`src/rtl/thres_cfg_master.sv`:
```
// Host-side initiator for the threshold / channel-hash / offset table port.
// Turns valid/ready commands into single-cycle table strobes and returns read data as responses.
module thres_cfg_master #(
   parameter int BITWIDTH = 32,
   parameter int DEPTH    = 256,
   parameter int TBL_NUM  = 3,
   parameter int LEN_W    = 10
) (
   input  logic                clk,
   input  logic                rst_n,
   input  logic                cmd_valid,
   output logic                cmd_ready,
   input  logic [1:0]          cmd_op,
   input  logic [15:0]         cmd_addr,
   input  logic [BITWIDTH-1:0] cmd_wdata,
   output logic                rsp_valid,
   input  logic                rsp_ready,
   output logic [BITWIDTH-1:0] rsp_data,
   output logic [15:0]         rsp_addr,
   output logic                rsp_err,
   output logic                bram_we,
   output logic                bram_re,
   output logic [15:0]         bram_addr,
   output logic [BITWIDTH-1:0] bram_din,
   input  logic [BITWIDTH-1:0] bram_dout,
   output logic                busy,
   output logic [15:0]         err_cnt
);
   localparam logic [1:0]  OP_WRITE   = 2'b00;
   localparam logic [1:0]  OP_BURST   = 2'b10;
   localparam logic [1:0]  OP_VERIFY  = 2'b11;
   localparam logic [15:0] ADDR_LIMIT = 16'(TBL_NUM * DEPTH);

   typedef enum logic [2:0] {S_IDLE, S_WR, S_RD, S_RD_WAIT, S_RSP} state_t;
   state_t state_reg, state_next;

   logic [1:0]          op_reg, op_next;
   logic [15:0]         addr_reg, addr_next;
   logic [BITWIDTH-1:0] wdata_reg, wdata_next;
   logic [LEN_W-1:0]    remain_reg, remain_next;

   logic                cmd_ready_reg, cmd_ready_next;
   logic                rsp_valid_reg, rsp_valid_next;
   logic [BITWIDTH-1:0] rsp_data_reg, rsp_data_next;
   logic [15:0]         rsp_addr_reg, rsp_addr_next;
   logic                rsp_err_reg, rsp_err_next;
   logic                bram_we_reg, bram_we_next;
   logic                bram_re_reg, bram_re_next;
   logic [15:0]         bram_addr_reg, bram_addr_next;
   logic [BITWIDTH-1:0] bram_din_reg, bram_din_next;
   logic                busy_reg, busy_next;
   logic [15:0]         err_cnt_reg, err_cnt_next;

   logic             accept;
   logic             rsp_done;
   logic             more_words;
   logic [15:0]      addr_inc;
   logic [LEN_W-1:0] cmd_len;

   assign accept     = (state_reg == S_IDLE) && cmd_valid && cmd_ready_reg;
   assign rsp_done   = (state_reg == S_RSP) && rsp_valid_reg && rsp_ready;
   assign more_words = (op_reg == OP_BURST) && (remain_reg > LEN_W'(1));
   assign addr_inc   = addr_reg + 16'd1;
   assign cmd_len    = cmd_wdata[LEN_W-1:0];

   always_ff @(posedge clk) begin
      if (!rst_n) begin
         state_reg     <= S_IDLE;
         op_reg        <= '0;
         addr_reg      <= '0;
         wdata_reg     <= '0;
         remain_reg    <= '0;
         cmd_ready_reg <= 1'b0;
         rsp_valid_reg <= 1'b0;
         rsp_data_reg  <= '0;
         rsp_addr_reg  <= '0;
         rsp_err_reg   <= 1'b0;
         bram_we_reg   <= 1'b0;
         bram_re_reg   <= 1'b0;
         bram_addr_reg <= '0;
         bram_din_reg  <= '0;
         busy_reg      <= 1'b0;
         err_cnt_reg   <= '0;
      end else begin
         state_reg     <= state_next;
         op_reg        <= op_next;
         addr_reg      <= addr_next;
         wdata_reg     <= wdata_next;
         remain_reg    <= remain_next;
         cmd_ready_reg <= cmd_ready_next;
         rsp_valid_reg <= rsp_valid_next;
         rsp_data_reg  <= rsp_data_next;
         rsp_addr_reg  <= rsp_addr_next;
         rsp_err_reg   <= rsp_err_next;
         bram_we_reg   <= bram_we_next;
         bram_re_reg   <= bram_re_next;
         bram_addr_reg <= bram_addr_next;
         bram_din_reg  <= bram_din_next;
         busy_reg      <= busy_next;
         err_cnt_reg   <= err_cnt_next;
      end
   end

   always_comb begin
      state_next = state_reg;
      case (state_reg)
         S_IDLE: begin
            if (accept) begin
               // A zero-length burst is accepted and silently dropped.
               if (cmd_op == OP_BURST && cmd_len == '0)
                  state_next = S_IDLE;
               else if (cmd_addr >= ADDR_LIMIT)
                  state_next = S_RSP;
               else if (cmd_op == OP_WRITE || cmd_op == OP_VERIFY)
                  state_next = S_WR;
               else
                  state_next = S_RD;
            end
         end
         S_WR:      state_next = (op_reg == OP_VERIFY) ? S_RD : S_IDLE;
         S_RD:      state_next = S_RD_WAIT;
         S_RD_WAIT: state_next = S_RSP;
         S_RSP: begin
            if (rsp_done) begin
               if (more_words)
                  state_next = (addr_inc < ADDR_LIMIT) ? S_RD : S_RSP;
               else
                  state_next = S_IDLE;
            end
         end
         default:   state_next = S_IDLE;
      endcase
   end

   always_comb begin
      op_next        = op_reg;
      addr_next      = addr_reg;
      wdata_next     = wdata_reg;
      remain_next    = remain_reg;
      rsp_valid_next = rsp_valid_reg;
      rsp_data_next  = rsp_data_reg;
      rsp_addr_next  = rsp_addr_reg;
      rsp_err_next   = rsp_err_reg;
      bram_we_next   = 1'b0;
      bram_re_next   = 1'b0;
      bram_addr_next = bram_addr_reg;
      bram_din_next  = bram_din_reg;
      err_cnt_next   = err_cnt_reg;
      cmd_ready_next = (state_next == S_IDLE);
      busy_next      = (state_next != S_IDLE);
      case (state_reg)
         S_IDLE: begin
            if (accept) begin
               op_next     = cmd_op;
               addr_next   = cmd_addr;
               wdata_next  = cmd_wdata;
               remain_next = (cmd_op == OP_BURST) ? cmd_len : LEN_W'(1);
               case (state_next)
                  S_WR: begin
                     bram_we_next   = 1'b1;
                     bram_addr_next = cmd_addr;
                     bram_din_next  = cmd_wdata;
                  end
                  S_RD: begin
                     bram_re_next   = 1'b1;
                     bram_addr_next = cmd_addr;
                  end
                  S_RSP: begin
                     rsp_valid_next = 1'b1;
                     rsp_err_next   = 1'b1;
                     rsp_data_next  = '0;
                     rsp_addr_next  = cmd_addr;
                  end
                  default: ;
               endcase
            end
         end
         S_WR: begin
            if (state_next == S_RD)
               bram_re_next = 1'b1;
         end
         S_RD_WAIT: begin
            // Table output is valid now, one cycle after the read strobe was sampled.
            rsp_valid_next = 1'b1;
            rsp_data_next  = bram_dout;
            rsp_addr_next  = addr_reg;
            rsp_err_next   = (op_reg == OP_VERIFY) && (bram_dout != wdata_reg);
         end
         S_RSP: begin
            if (rsp_done) begin
               rsp_valid_next = 1'b0;
               if (rsp_err_reg && err_cnt_reg != 16'hFFFF)
                  err_cnt_next = err_cnt_reg + 16'd1;
               if (state_next != S_IDLE) begin
                  addr_next   = addr_inc;
                  remain_next = remain_reg - LEN_W'(1);
               end
               if (state_next == S_RD) begin
                  bram_re_next   = 1'b1;
                  bram_addr_next = addr_inc;
               end
               if (state_next == S_RSP) begin
                  rsp_valid_next = 1'b1;
                  rsp_err_next   = 1'b1;
                  rsp_data_next  = '0;
                  rsp_addr_next  = addr_inc;
               end
            end
         end
         default: ;
      endcase
   end

   assign cmd_ready = cmd_ready_reg;
   assign rsp_valid = rsp_valid_reg;
   assign rsp_data  = rsp_data_reg;
   assign rsp_addr  = rsp_addr_reg;
   assign rsp_err   = rsp_err_reg;
   assign bram_we   = bram_we_reg;
   assign bram_re   = bram_re_reg;
   assign bram_addr = bram_addr_reg;
   assign bram_din  = bram_din_reg;
   assign busy      = busy_reg;
   assign err_cnt   = err_cnt_reg;
endmodule

```
`config.mk`:
```
export PLATFORM = ihp-sg13g2
export DESIGN_NAME = thres_cfg_master
export DESIGN_NICKNAME = d
export VERILOG_FILES = /design/src/rtl/thres_cfg_master.sv
export SDC_FILE = /design/constraint.sdc
export NUM_CORES = 1
export LEC_CHECK = 0
export ABC_AREA = 1
export BUFFER_PORTS_ARGS = -buffer_cell sg13g2_buf_1
export CAP_MARGIN = 30
export CORE_MARGIN = 20
export CORE_UTILIZATION = 35
export DETAILED_ROUTE_END_ITERATION = 8
export GPL_ROUTABILITY_DRIVEN = 0
export SLEW_MARGIN = 20
export SYNTH_ARGS = -nofsm -noshare
export SYNTH_HDL_FRONTEND = slang
export SYNTH_SLANG_ARGS = --single-unit
```
`constraint.sdc`:
```
create_clock -name clk -period 2.1 [get_ports clk]
set_clock_uncertainty 0.05 [all_clocks]
set_input_delay 0.42 -clock clk [delete_from_list [all_inputs] [get_ports clk]]
set_output_delay 0.42 -clock clk [all_outputs]
set_load 0.01 [all_outputs]
```
## After elaboration in Yosys (flattened, before gate mapping)

Cells that the tools add are included.

- Register bits: 181
- Word-level logic and storage cells: 114

- $add $sub $neg: 3
- Order comparisons: 3
- Eq/ne operators: 20
- Mux-type cells: 46
- Reductions and logical operators: 26

Operators with widths:

| kind | number |
|---|---|
| $mux W16 | 11 |
| $mux W32 | 3 |
| $pmux W32 S3 | 1 |
| $pmux W16 S2 | 2 |
| $pmux W16 S3 | 1 |
| $mux W10 | 4 |
| $add A16 B1 Y16 const B | 2 |
| $ne A32 B32 Y1 | 1 |
| $pmux W10 S2 | 1 |
| $mux W3 | 6 |
| $ge A16 B10 Y1 const B | 1 |
| $lt A16 B10 Y1 const B | 1 |
| $ne A16 B16 Y1 const B | 1 |
| $pmux W3 S5 | 1 |
| $reduce_and A3 Y1 | 4 |
| $mux W1 | 11 |
| $gt A10 B1 Y1 const B | 1 |
| $logic_not A10 Y1 | 1 |
| $reduce_and A5 Y1 | 2 |
| $sub A10 B1 Y10 const B | 1 |
| $eq A3 B2 Y1 const B | 3 |
| $pmux W1 S3 | 3 |
| $eq A2 B2 Y1 const B | 4 |
| $logic_and A1 B1 Y1 | 8 |
| 13 further kinds | 24 |

## Longest topological paths before layout

Gate-level depths: netlist of the first run.

- Word-level depth: 12
- Depth in mapped cells: 23
- Mapped depth without buffers: 21

## Least setup slack after synthesis of the first run

Ideal clock, no wire load.

- Path type: register to register
- From: reg addr_reg[0]
- To: reg addr_reg[7]
- Data arrival time: 1823 ps
- Setup slack: 110 ps
- Cell stages (with the launch flop): 20
- Clock period less this slack: 1990 ps
- Cells stage by stage: dfrbpq_1 -> buf_8 -> nand2_2 -> nor3_2 -> nand4_1 -> nor3_2 -> nand2_2 -> nor2_2 -> nand4_1 -> xnor2_1 -> nor2_2 -> nand2_1 -> a21oi_2 -> nand3_1 -> buf_8 -> nand2_2 -> inv_8 -> buf_16 -> nor2_2 -> nor2_2

- Word-level cells in the longest chain between the ends: 9
- Elaborated cells on any way between the ends: 12
- Classes of those cells: add/sub: 1; order compare: 1; eq/ne: 1; mux: 7; reduce/logical: 2

Ends and longest elaborated chain:

| element | RTL line | source |
|---|---|---|
| start: declaration | 38 | `logic [15:0] addr_reg, addr_next;` |
| start signal: assignment | 87 | `addr_reg <= addr_next;` |
| $add A16 B1 Y16 * | 63 | `assign addr_inc = addr_reg + 16'd1;` |
| $lt A16 B10 Y1 | 126 | `state_next = (addr_inc < ADDR_LIMIT) ? S_RD : S_RSP;` |
| $mux W3 | 126 |  |
| $mux W3 | 125 | `if (more_words)` |
| $mux W3 | 124 | `if (rsp_done) begin` |
| $pmux W3 S5 | 106 | `case (state_reg)` |
| $reduce_bool A3 Y1 | 194 | `if (state_next != S_IDLE) begin` |
| $ne A2 B2 Y1 (no source line) | -- |  |
| $reduce_and A4 Y1 (no source line) | -- |  |

Every way passes the cells marked *; elsewhere a longest branch is shown, timed or not. The select of a mux whose other input is x is not followed.
A chain may end at the register's enable or synchronous reset.

## Final worst setup path of the first run

- From: reg addr_reg[2]
- To: reg remain_reg[3]

- Word-level cells in the longest chain between the ends: 9

Ends and longest elaborated chain:

| element | RTL line | source |
|---|---|---|
| $add A16 B1 Y16 | 63 |  |
| $lt A16 B10 Y1 | 126 |  |
| $mux W3 | 126 |  |
| $mux W3 | 125 |  |
| $mux W3 | 124 |  |
| $pmux W3 S5 | 106 |  |
| $reduce_bool A3 Y1 | 194 |  |
| $ne A2 B2 Y1 (no source line) | -- |  |
| $reduce_and A4 Y1 (no source line) | -- |  |
| end signal: assignment | 89 | `remain_reg <= remain_next;` |
| end: declaration | 40 | `logic [LEN_W-1:0] remain_reg, remain_next;` |

No other way between the ends.

==> results of run 1 <==
==> worst max path at each step <==
stage,start,end,cells after the start
4_1_cts,addr_reg[0]$_SDFFE_PN0P_,remain_reg[3]$_SDFFE_PN0P_,19
2_1_floorplan,addr_reg[0]$_SDFFE_PN0P_,addr_reg[7]$_SDFFE_PN0P_,19
3_5_place_dp,addr_reg[1]$_SDFFE_PN0P_,addr_reg[6]$_SDFFE_PN0P_,18
5_1_grt,addr_reg[0]$_SDFFE_PN0P_,addr_reg[9]$_SDFFE_PN0P_,22
3_3_place_gp,addr_reg[2]$_SDFFE_PN0P_,addr_reg[6]$_SDFFE_PN0P_,17
6_report,addr_reg[2]$_SDFFE_PN0P_,remain_reg[3]$_SDFFE_PN0P_,20
==> kinds of logic after synthesis <==
kind of cell,Yosys count,synth area share
simple gates,434,0.221
compound gates,267,0.146
flops,181,0.526
buf+inv,169,0.0767
xor+xnor,35,0.0301
other cells,1,0.000431
==> Yosys cell counts (all sizes together) <==
| master | instances |
|---|---|
| dfrbpq | 181 |
| a21oi | 162 |
| nand2 | 144 |
| nor2 | 131 |
| inv | 99 |
| o21ai | 94 |
| buf | 70 |
| nor3 | 44 |
| nand3 | 43 |
| xor2 | 27 |
| nor2b | 23 |
| and3 | 12 |
| nor4 | 12 |
| nand4 | 10 |
| xnor2 | 8 |
| a22oi | 6 |
| and2 | 5 |
| nand2b | 5 |
| nand3b | 4 |
| a221oi | 3 |
| a21o | 2 |
| and4 | 1 |
| tiehi | 1 |
==> metal layers <==
metal	GRT usage	share of wire	vias up
Metal4	0.00153	0.020	2
Metal5	0	0.000048	-
Metal3	0.137	0.47	136
Metal1	-	-	4669
Metal2	0.190	0.51	3964
==> cell type report <==
cell class,instances,area share
Clock buffer,49,0.0671
Multi-Input combinational cell,736,0.306
Clock inverter,11,0.00267
Tie cell,181,0.0586
Sequential cell,181,0.396
Inverter,99,0.0250
Timing Repair Buffer,391,0.145
==> tightest hold or removal path, cell delays in order <==
cell	delay (ns)
buf_1	0.05
inv_1	0.04
a21oi_1	0.05
==> power by group <==
group / internal [mW] / switching [mW]
Combinational: 0.391 / 0.550
Clock: 2.28 / 1.14
Sequential: 4.89 / 0.0858
Total: 7.56 / 1.78
==> metrics by stage <==
stage	instances	TNS, ns	worst slack (ns)
floorplan	1267	0	0.110
global placement	1557	-0.00652	-0.00592
detailed placement	1557	-5.28	-0.137
CTS	1641	-3.64	-0.0927
global route	1648	-19.65	-0.358
finish	1648	-4.41	-0.125
==> repair_timing <==
item / CTS / global route
endpoints found under the setup margin: 81 / 103
pin swaps: 15 / 19
gates resized for setup: 34 / 35
setup buffers: 26 / 12
==> flow_summary_export.csv, run 1 <==
group,metric,value,unit
floorplanning,ios,204,
global_routing,grt_pass1_vias,8989,
worst_setup_path,end_kind,"register",
sta,layout_min_cycle_time,2.23,ns
layout,fin_nets,1725,
worst_setup_path,cp_num_buf_inv,5,
outcome,outcome,"finished with violations",
sta,relSlewSlack,0.898,
placed_design,dpl_cell_area,0.0202,mm^2
floorplanning,die_x,259,um
layout,layout_common_cells,"buf_1 (362), tiehi (181), dfrbpq_1 (178), a21oi_1 (152), nand2_1 (130)",
detailed_routing,wl_metal3,19500,um
logic_synthesis,yosysWarnings,1,
floorplanning,die_area,0.0673,mm^2
detailed_routing,route.detailed.drc,0,
placed_design,dpl.hpwl,33800,um
sta,final_max_slew_viol_count,0,
clock_tree,root_buffer,"buf_8",
layout,final_util,0.475,
worst_setup_path,slowest_delay,0.21,ns
worst_setup_path,critPathMaxFanout,8,
floorplanning,die_y,259,um
detailed_routing,drt-wirelength-per-cell,25.3,um
floorplanning,taps,0,
detailed_routing,firstDrtPassIters,4,
logic_synthesis,netlist_top_cells_area,"dfrbpq_1 (53%), a21oi_1 (8.7%), nand2_1 (5.9%)",
clock_tree,clockBufferDepth,3,
worst_setup_path,rr_endpoint,"remain_reg[3]$_SDFFE_PN0P_",
pwr,max-vdd-ir-drop,16.6,mV
global_routing,antenna_found_initial,0,
layout,final_common_cell,"buf_1",
worst_setup_path,cp_slowest_cell,"nand4_1",
detailed_routing,via_per_inst,5.32,
worst_setup_path,cp_data_required_time,2.30,ns
logic_synthesis,synth_top_area_share,0.526,
layout,n_antenna_cell,0,
clock_tree,clk_pin_slew,0.03,ns
clock_tree,cts_hold_buffers,0,
sta,hold_viol,0,
placed_design,numPortBuffers,203,
floorplanning,rows,57,
worst_setup_path,reg2regPathDepth,20,
global_routing,gr-total-overflow,0,
global_routing,grt_max_degree,17,
logic_synthesis,syn_area,0.0169,mm^2
floorplanning,start_util,0.357,
detailed_routing,drt_wl_total,41800,um
sta,setup-violations-final,45,
clock_tree,cts_htree_levels,5,
layout,register_area,0.00887,mm^2
detailed_routing,routed-via-count,8771,
layout,finalInstanceArea,0.0224,mm^2
min_path,hold_start,"cmd_wdata[27]",
sta,hold_ws,0.174,ns
global_routing,grt_pass1_wl,62500,um
outcome,violations,"max-fanout violations, negative setup slack",
sta,tightest_slew,0.256,ns
pwr,p_per_area,416,mW/mm^2
job,cap_viol_max_count,0,
worst_setup_path,r2r_slack,-0.13,ns
worst_setup_path,arrival,2.42,ns
worst_setup_path,path_delay_family,"simple AND/OR/NAND/NOR gates",
sta,rsz0062_at_grt,"true",
logic_synthesis,ys_ff_latch,181,
sta,drv_fanout,1,
min_path,hp-class,"in -> reg",
sta,fmax,0.449,GHz
logic_synthesis,synth_cell_types,34,
layout,syn2layout_area_growth,33.1,%
clock_tree,cts_tree,"built",
worst_setup_path,criticalPathCategory,"reg -> reg",
clock_tree,cts.sinks,181,
logic_synthesis,synth.largest_area_cell,"dfrbpq_1",
detailed_routing,drt-metal2-wl,21400,um
detailed_routing,ant_nets,0,
layout,multiInputGateArea,0.00687,mm^2
floorplanning,coreArea,0.0472,mm^2
pwr,power,9.34,mW
global_routing,track_usage,0.0807,
layout,layout-drive-gt1-share,0.106,
worst_setup_path,reg2reg_from,"addr_reg[2]$_SDFFE_PN0P_",
clock_tree,insertion_delay,0.38,ns
min_path,whs_path_depth,3,
sta,finalWorstSetupSlack,-0.125,ns
sta,finalCritPeriodShare,1.06,
worst_setup_path,start_kind,"register",
clock_tree,numCtsBuffers,49,
logic_synthesis,syn-instance-count,1087,
layout,fill_cells,2881,
min_path,hold_end,"wdata_reg[27]$_SDFFE_PN0P_",
detailed_routing,drt-initial-drc-count,419,
pwr,cellLeakagePower,1640,nW
worst_setup_path,path_cells,"inv_1 > nor3_2 > nand4_1 > buf_2 > nor3_2 > nand4_1 > xnor2_1 > nor2_2 > nand2_2 > nor2_2 > nand3_1 > nand2_2 > nor2b_2 > nand3_1 > buf_2 > nand2_2 > inv_8 > buf_8 > nor2_2 > nor2_1",
logic_synthesis,synth_seq_area_share,0.526,
logic_synthesis,synth_area_per_cell,15.5,um^2
detailed_routing,route.metal4.wl,838,um
Power figures use the tool's default switching activity.
==> run 2, diff against run 1 <==
- SLEW_MARGIN: 20 -> unset
- TNS_END_PERCENT: unset -> 20
==> flow_summary_export.csv, run 2 (same netlist as run 1, synthesis figures left out) <==
group,metric,value,unit
worst_setup_path,arrival,2.46,ns
clock_tree,insertion_delay,0.38,ns
clock_tree,clockBufferDepth,3,
detailed_routing,route.detailed.drc,0,
global_routing,globalRoutemetal2Util,0.190,
global_routing,gr-total-overflow,0,
layout,syn2layout_area_growth,31.9,%
detailed_routing,routed-via-count,8740,
sta,finalCritPeriodShare,1.07,
job,cap_viol_max_count,0,
global_routing,grtUsagemetal4,0.00153,
layout,layout-drive-gt1-share,0.0922,
worst_setup_path,start_kind,"register",
clock_tree,root_buffer,"buf_8",
sta,final.setup.tns,-5.53,ns
sta,setup-violations-final,73,
clock_tree,cts_htree_levels,5,
outcome,outcome,"finished with violations",
global_routing,grt_pass1_vias,8970,
min_path,hp-class,"in -> reg",
global_routing,antenna_found_initial,0,
sta,tightest_slew,0.256,ns
layout,layout_common_cells,"buf_1 (360), tiehi (181), dfrbpq_1 (178), a21oi_1 (159), nand2_1 (133)",
clock_tree,clk_pin_slew,0.03,ns
worst_setup_path,critPathMaxFanout,8,
worst_setup_path,cp_common_cell,"nand2_1",
detailed_routing,ant_nets,0,
layout,fin_nets,1725,
detailed_routing,drt-initial-drc-count,389,
worst_setup_path,end_kind,"register",
sta,finalWorstSetupSlack,-0.142,ns
worst_setup_path,criticalPathCategory,"reg -> reg",
global_routing,use_metal3,0.136,
clock_tree,numCtsBuffers,49,
pwr,p_per_area,419,mW/mm^2
global_routing,track_usage,0.0806,
floorplanning,die_y,259,um
outcome,violations,"max-fanout violations, negative setup slack",
global_routing,grt_pass1_wl,62400,um
placed_design,dpl.hpwl,33800,um
layout,n_antenna_cell,0,
layout,final_common_cell,"buf_1",
clock_tree,cts_tree,"built",
worst_setup_path,cp_data_required_time,2.32,ns
sta,hold_viol,0,
detailed_routing,firstDrtPassIters,4,
detailed_routing,drt_wl_total,41500,um
global_routing,grt_max_degree,17,
floorplanning,die_area,0.0673,mm^2
detailed_routing,drt-wirelength-per-cell,25.2,um
sta,layout_min_cycle_time,2.24,ns
sta,drv_fanout,1,
sta,relSlewSlack,0.898,
worst_setup_path,cp_slowest_cell,"dfrbpq_2",
floorplanning,start_util,0.357,
pwr,max-vdd-ir-drop,6.94,mV
clock_tree,cts.sinks,181,
floorplanning,ios,204,
worst_setup_path,slowest_delay,0.20,ns
sta,fmax,0.446,GHz
detailed_routing,via_per_inst,5.30,
pwr,cellLeakagePower,1650,nW
floorplanning,coreArea,0.0472,mm^2
sta,rsz0062_at_grt,"true",
floorplanning,taps,0,
global_routing,grt-busiest-layer,"Metal2",
floorplanning,rows,57,
floorplanning,die_x,259,um
sta,final_max_slew_viol_count,0,
placed_design,numPortBuffers,203,
pwr,power,9.31,mW
run 2: critical path, delay by kind of cell, from the launching register on:
kind	cells	cell delay (ns)
buffers and inverters	8	0.68
flip-flops	1	0.20
AND/OR/NAND/NOR	17	1.17
run 2: metal layers:
layer,wire length (um),part of all wire
Metal5,0,0
Metal4,1120,0.027
Metal3,19500,0.47
Metal2,20900,0.50
run 2: area by class of cell:
cell class	count	area [um^2]
Multi-Input combinational cell	736	6760
Sequential cell	181	8870
Inverter	99	559
Timing Repair Buffer	391	3160
Fill cell	2895	24900
Tie cell	181	1310
Clock buffer	49	1500
Clock inverter	11	59.9
run 2: stage by stage:
step	instance area, um^2	cells	hold slack, ns	util	setup slack [ns]
after CTS	22100	1641	0.145	0.468	-0.0951
after detailed placement	20200	1557	0.224	0.429	-0.137
after global routing	22200	1648	0.146	0.471	-0.395
after floorplan	18200	1267	0.226	-	0.110
final	22200	1648	0.174	0.471	-0.142
after global placement	20200	1557	0.222	0.429	-0.00592
run 2: what timing repair did:
| action | 4_1_cts | 5_1_grt |
|---|---|---|
| hold buffers | 0 | 0 |
| endpoints found under the setup margin | 81 | 103 |
| setup buffers | 24 | 10 |
| resized for setup | 18 | 24 |
| pin swaps | 13 | 12 |
| cloned | 0 | 0 |
run 2: report_power, final:
| group | switching (mW) | internal, mW |
|---|---|---|
| clock | 1.14 | 2.28 |
| combinational | 0.538 | 0.375 |
| sequential | 0.0862 | 4.89 |
run 2: path summary, 6_finish.rpt:
| kind | slack (ns) | end | depth (start not counted) | start |
|---|---|---|---|---|
| worst max register to register | -0.14 | addr_reg[3]$_SDFFE_PN0P_ | 25 | addr_reg[2]$_SDFFE_PN0P_ |
| worst min register to register | 0.23 | bram_addr[14]$_SDFFE_PN0P_ | 1 | bram_addr[14]$_SDFFE_PN0P_ |
| worst max-delay path | -0.14 | addr_reg[3]$_SDFFE_PN0P_ | 25 | addr_reg[2]$_SDFFE_PN0P_ |
| worst min-delay path | 0.17 | wdata_reg[27]$_SDFFE_PN0P_ | 3 | cmd_wdata[27] |
==> run 3, diff against run 2 <==
- SKIP_CTS_REPAIR_TIMING: unset -> 1
==> flow_summary_export.csv, run 3 (same netlist as run 1, synthesis figures left out) <==
group,metric,value,unit
placed_design,numPortBuffers,203,
layout,final_common_cell,"buf_1",
sta,hold_viol,0,
min_path,hp-class,"in -> reg",
detailed_routing,drt-initial-drc-count,416,
placed_design,numPlacedInstances,1557,
sta,layout_min_cycle_time,2.32,ns
sta,final_max_slew_viol_count,0,
worst_setup_path,slowest_delay,0.21,ns
layout,fin_cells,1634,
floorplanning,die_area,0.0673,mm^2
worst_setup_path,criticalPathCategory,"reg -> reg",
clock_tree,insertion_delay,0.38,ns
pwr,max-vdd-ir-drop,6.94,mV
detailed_routing,route.detailed.drc,0,
global_routing,gr-total-overflow,0,
detailed_routing,drt-wirelength-per-cell,25.4,um
worst_setup_path,arrival,2.53,ns
floorplanning,coreArea,0.0472,mm^2
floorplanning,die_x,259,um
worst_setup_path,critPathMaxFanout,7,
floorplanning,die_y,259,um
job,cap_viol_max_count,0,
clock_tree,cts_tree,"built",
floorplanning,taps,0,
outcome,outcome,"finished with violations",
layout,final_util,0.471,
pwr,cellLeakagePower,1650,nW
clock_tree,clockBufferDepth,3,
detailed_routing,via_per_inst,5.31,
sta,finalCritPeriodShare,1.11,
detailed_routing,ant_nets,0,
detailed_routing,wl_metal3,19400,um
worst_setup_path,reg2regPathDepth,21,
sta,relSlewSlack,0.896,
layout,fill_cells,2896,
worst_setup_path,setup.worst_path.end,"bram_addr[4]$_SDFFE_PN0P_",
sta,fmax,0.431,GHz
worst_setup_path,cp_slowest_cell,"dfrbpq_2",
outcome,violations,"max-fanout violations, negative setup slack",
global_routing,grt_pass1_wl,61900,um
floorplanning,start_util,0.357,
global_routing,antenna_found_initial,0,
floorplanning,ios,204,
worst_setup_path,crit_start,"addr_reg[1]$_SDFFE_PN0P_",
layout,layout-drive-gt1-share,0.103,
layout,layout_common_cells,"buf_1 (343), tiehi (181), dfrbpq_1 (178), a21oi_1 (157), nand2_1 (129)",
global_routing,track_usage,0.0800,
sta,rsz0062_at_grt,"true",
global_routing,grt_pass1_vias,8875,
worst_setup_path,r2r_slack,-0.22,ns
detailed_routing,drt-metal2-wl,21400,um
floorplanning,rows,57,
worst_setup_path,path_cells,"nand2_2 > nor3_2 > nand4_1 > buf_2 > nor3_2 > nand4_1 > buf_2 > xnor2_1 > nor2_1 > nand2_1 > nor2_2 > nand3_1 > nand2_2 > buf_1 > nand2_2 > nand2_2 > nand2_2 > buf_8 > buf_2 > a21oi_2 > nor2_1",
worst_setup_path,cp_common_cell,"nand2_2",
detailed_routing,routed-via-count,8682,
detailed_routing,firstDrtPassIters,4,
detailed_routing,routed.top_layer,"Metal4",
layout,n_antenna_cell,0,
clock_tree,clk_pin_slew,0.03,ns
clock_tree,cts_htree_levels,5,
worst_setup_path,end_kind,"register",
detailed_routing,drt_wl_total,41500,um
placed_design,dpl.hpwl,33800,um
clock_tree,numCtsBuffers,49,
clock_tree,root_buffer,"buf_8",
worst_setup_path,reg2reg_from,"addr_reg[1]$_SDFFE_PN0P_",
layout,syn2layout_area_growth,31.7,%
worst_setup_path,start_kind,"register",
sta,tightest_slew,0.261,ns
sta,setup-violations-final,88,
sta,drv_fanout,1,
layout,fin_nets,1711,
clock_tree,cts.sinks,181,
sta,finalWorstSetupSlack,-0.221,ns
worst_setup_path,cp_data_required_time,2.31,ns
pwr,p_per_area,420,mW/mm^2
global_routing,grt_max_degree,17,
detailed_routing,route.metal4.wl,682,um
worst_setup_path,rr_endpoint,"bram_addr[4]$_SDFFE_PN0P_",
==> run 3: area by class of cell <==
class | count | area (um^2) | area share
inverter | 99 | 557 | 0.0251
multi-input combinational | 736 | 6820 | 0.307
clock buffer | 49 | 1500 | 0.0678
tie | 181 | 1310 | 0.0592
timing repair buffer | 377 | 3070 | 0.138
sequential | 181 | 8870 | 0.400
clock inverter | 11 | 59.9 | 0.00270
==> run 3: layer usage <==
layer	up-vias	global-route usage
Metal5	-	0
Metal4	0	0.000191
Metal3	100	0.135
Metal2	3941	0.190
Metal1	4641	-
==> run 3: through the flow <==
step	worst slack (ns)	TNS, ns	instance area [um^2]	hold slack [ns]	total power [mW]
5_1_grt	-0.399	-29.16	22200	0.145	9.63
6_report	-0.221	-10.99	22200	0.174	9.32
3_5_place_dp	-0.137	-5.28	20200	0.224	5.87
2_1_floorplan	0.110	0	18200	0.226	5.58
3_3_place_gp	-0.00592	-0.00652	20200	0.222	5.86
4_1_cts	-0.140	-5.11	21800	0.145	9.30
==> run 3: power breakdown <==
group	internal, mW	switching [mW]
clock network	2.28	1.14
registers	4.89	0.0876
logic	0.376	0.544
total	7.54	1.77
==> run 3: critical path: cells and delay by family, from the launching register on <==
| kind | cells | cell delay, ns |
|---|---|---|
| compound gates | 1 | 0.07 |
| xor+xnor | 1 | 0.12 |
| buf+inv | 5 | 0.52 |
| flops | 1 | 0.21 |
| simple gates | 14 | 1.25 |
==> run 3: worst min-delay path by stage <==
stage | endpoint | depth (start not counted) | slack (ns) | startpoint
2_1_floorplan | op_reg[0]$_SDFFE_PN0P_ | 2 | 0.23 | op_reg[0]$_SDFFE_PN0P_
3_3_place_gp | bram_addr[10]$_SDFFE_PN0P_ | 1 | 0.22 | bram_addr[10]$_SDFFE_PN0P_
3_5_place_dp | bram_addr[12]$_SDFFE_PN0P_ | 1 | 0.22 | bram_addr[12]$_SDFFE_PN0P_
4_1_cts | bram_din[26]$_SDFFE_PN0P_ | 3 | 0.14 | cmd_wdata[26]
5_1_grt | wdata_reg[27]$_SDFFE_PN0P_ | 3 | 0.15 | cmd_wdata[27]
6_report | wdata_reg[27]$_SDFFE_PN0P_ | 3 | 0.17 | cmd_wdata[27]
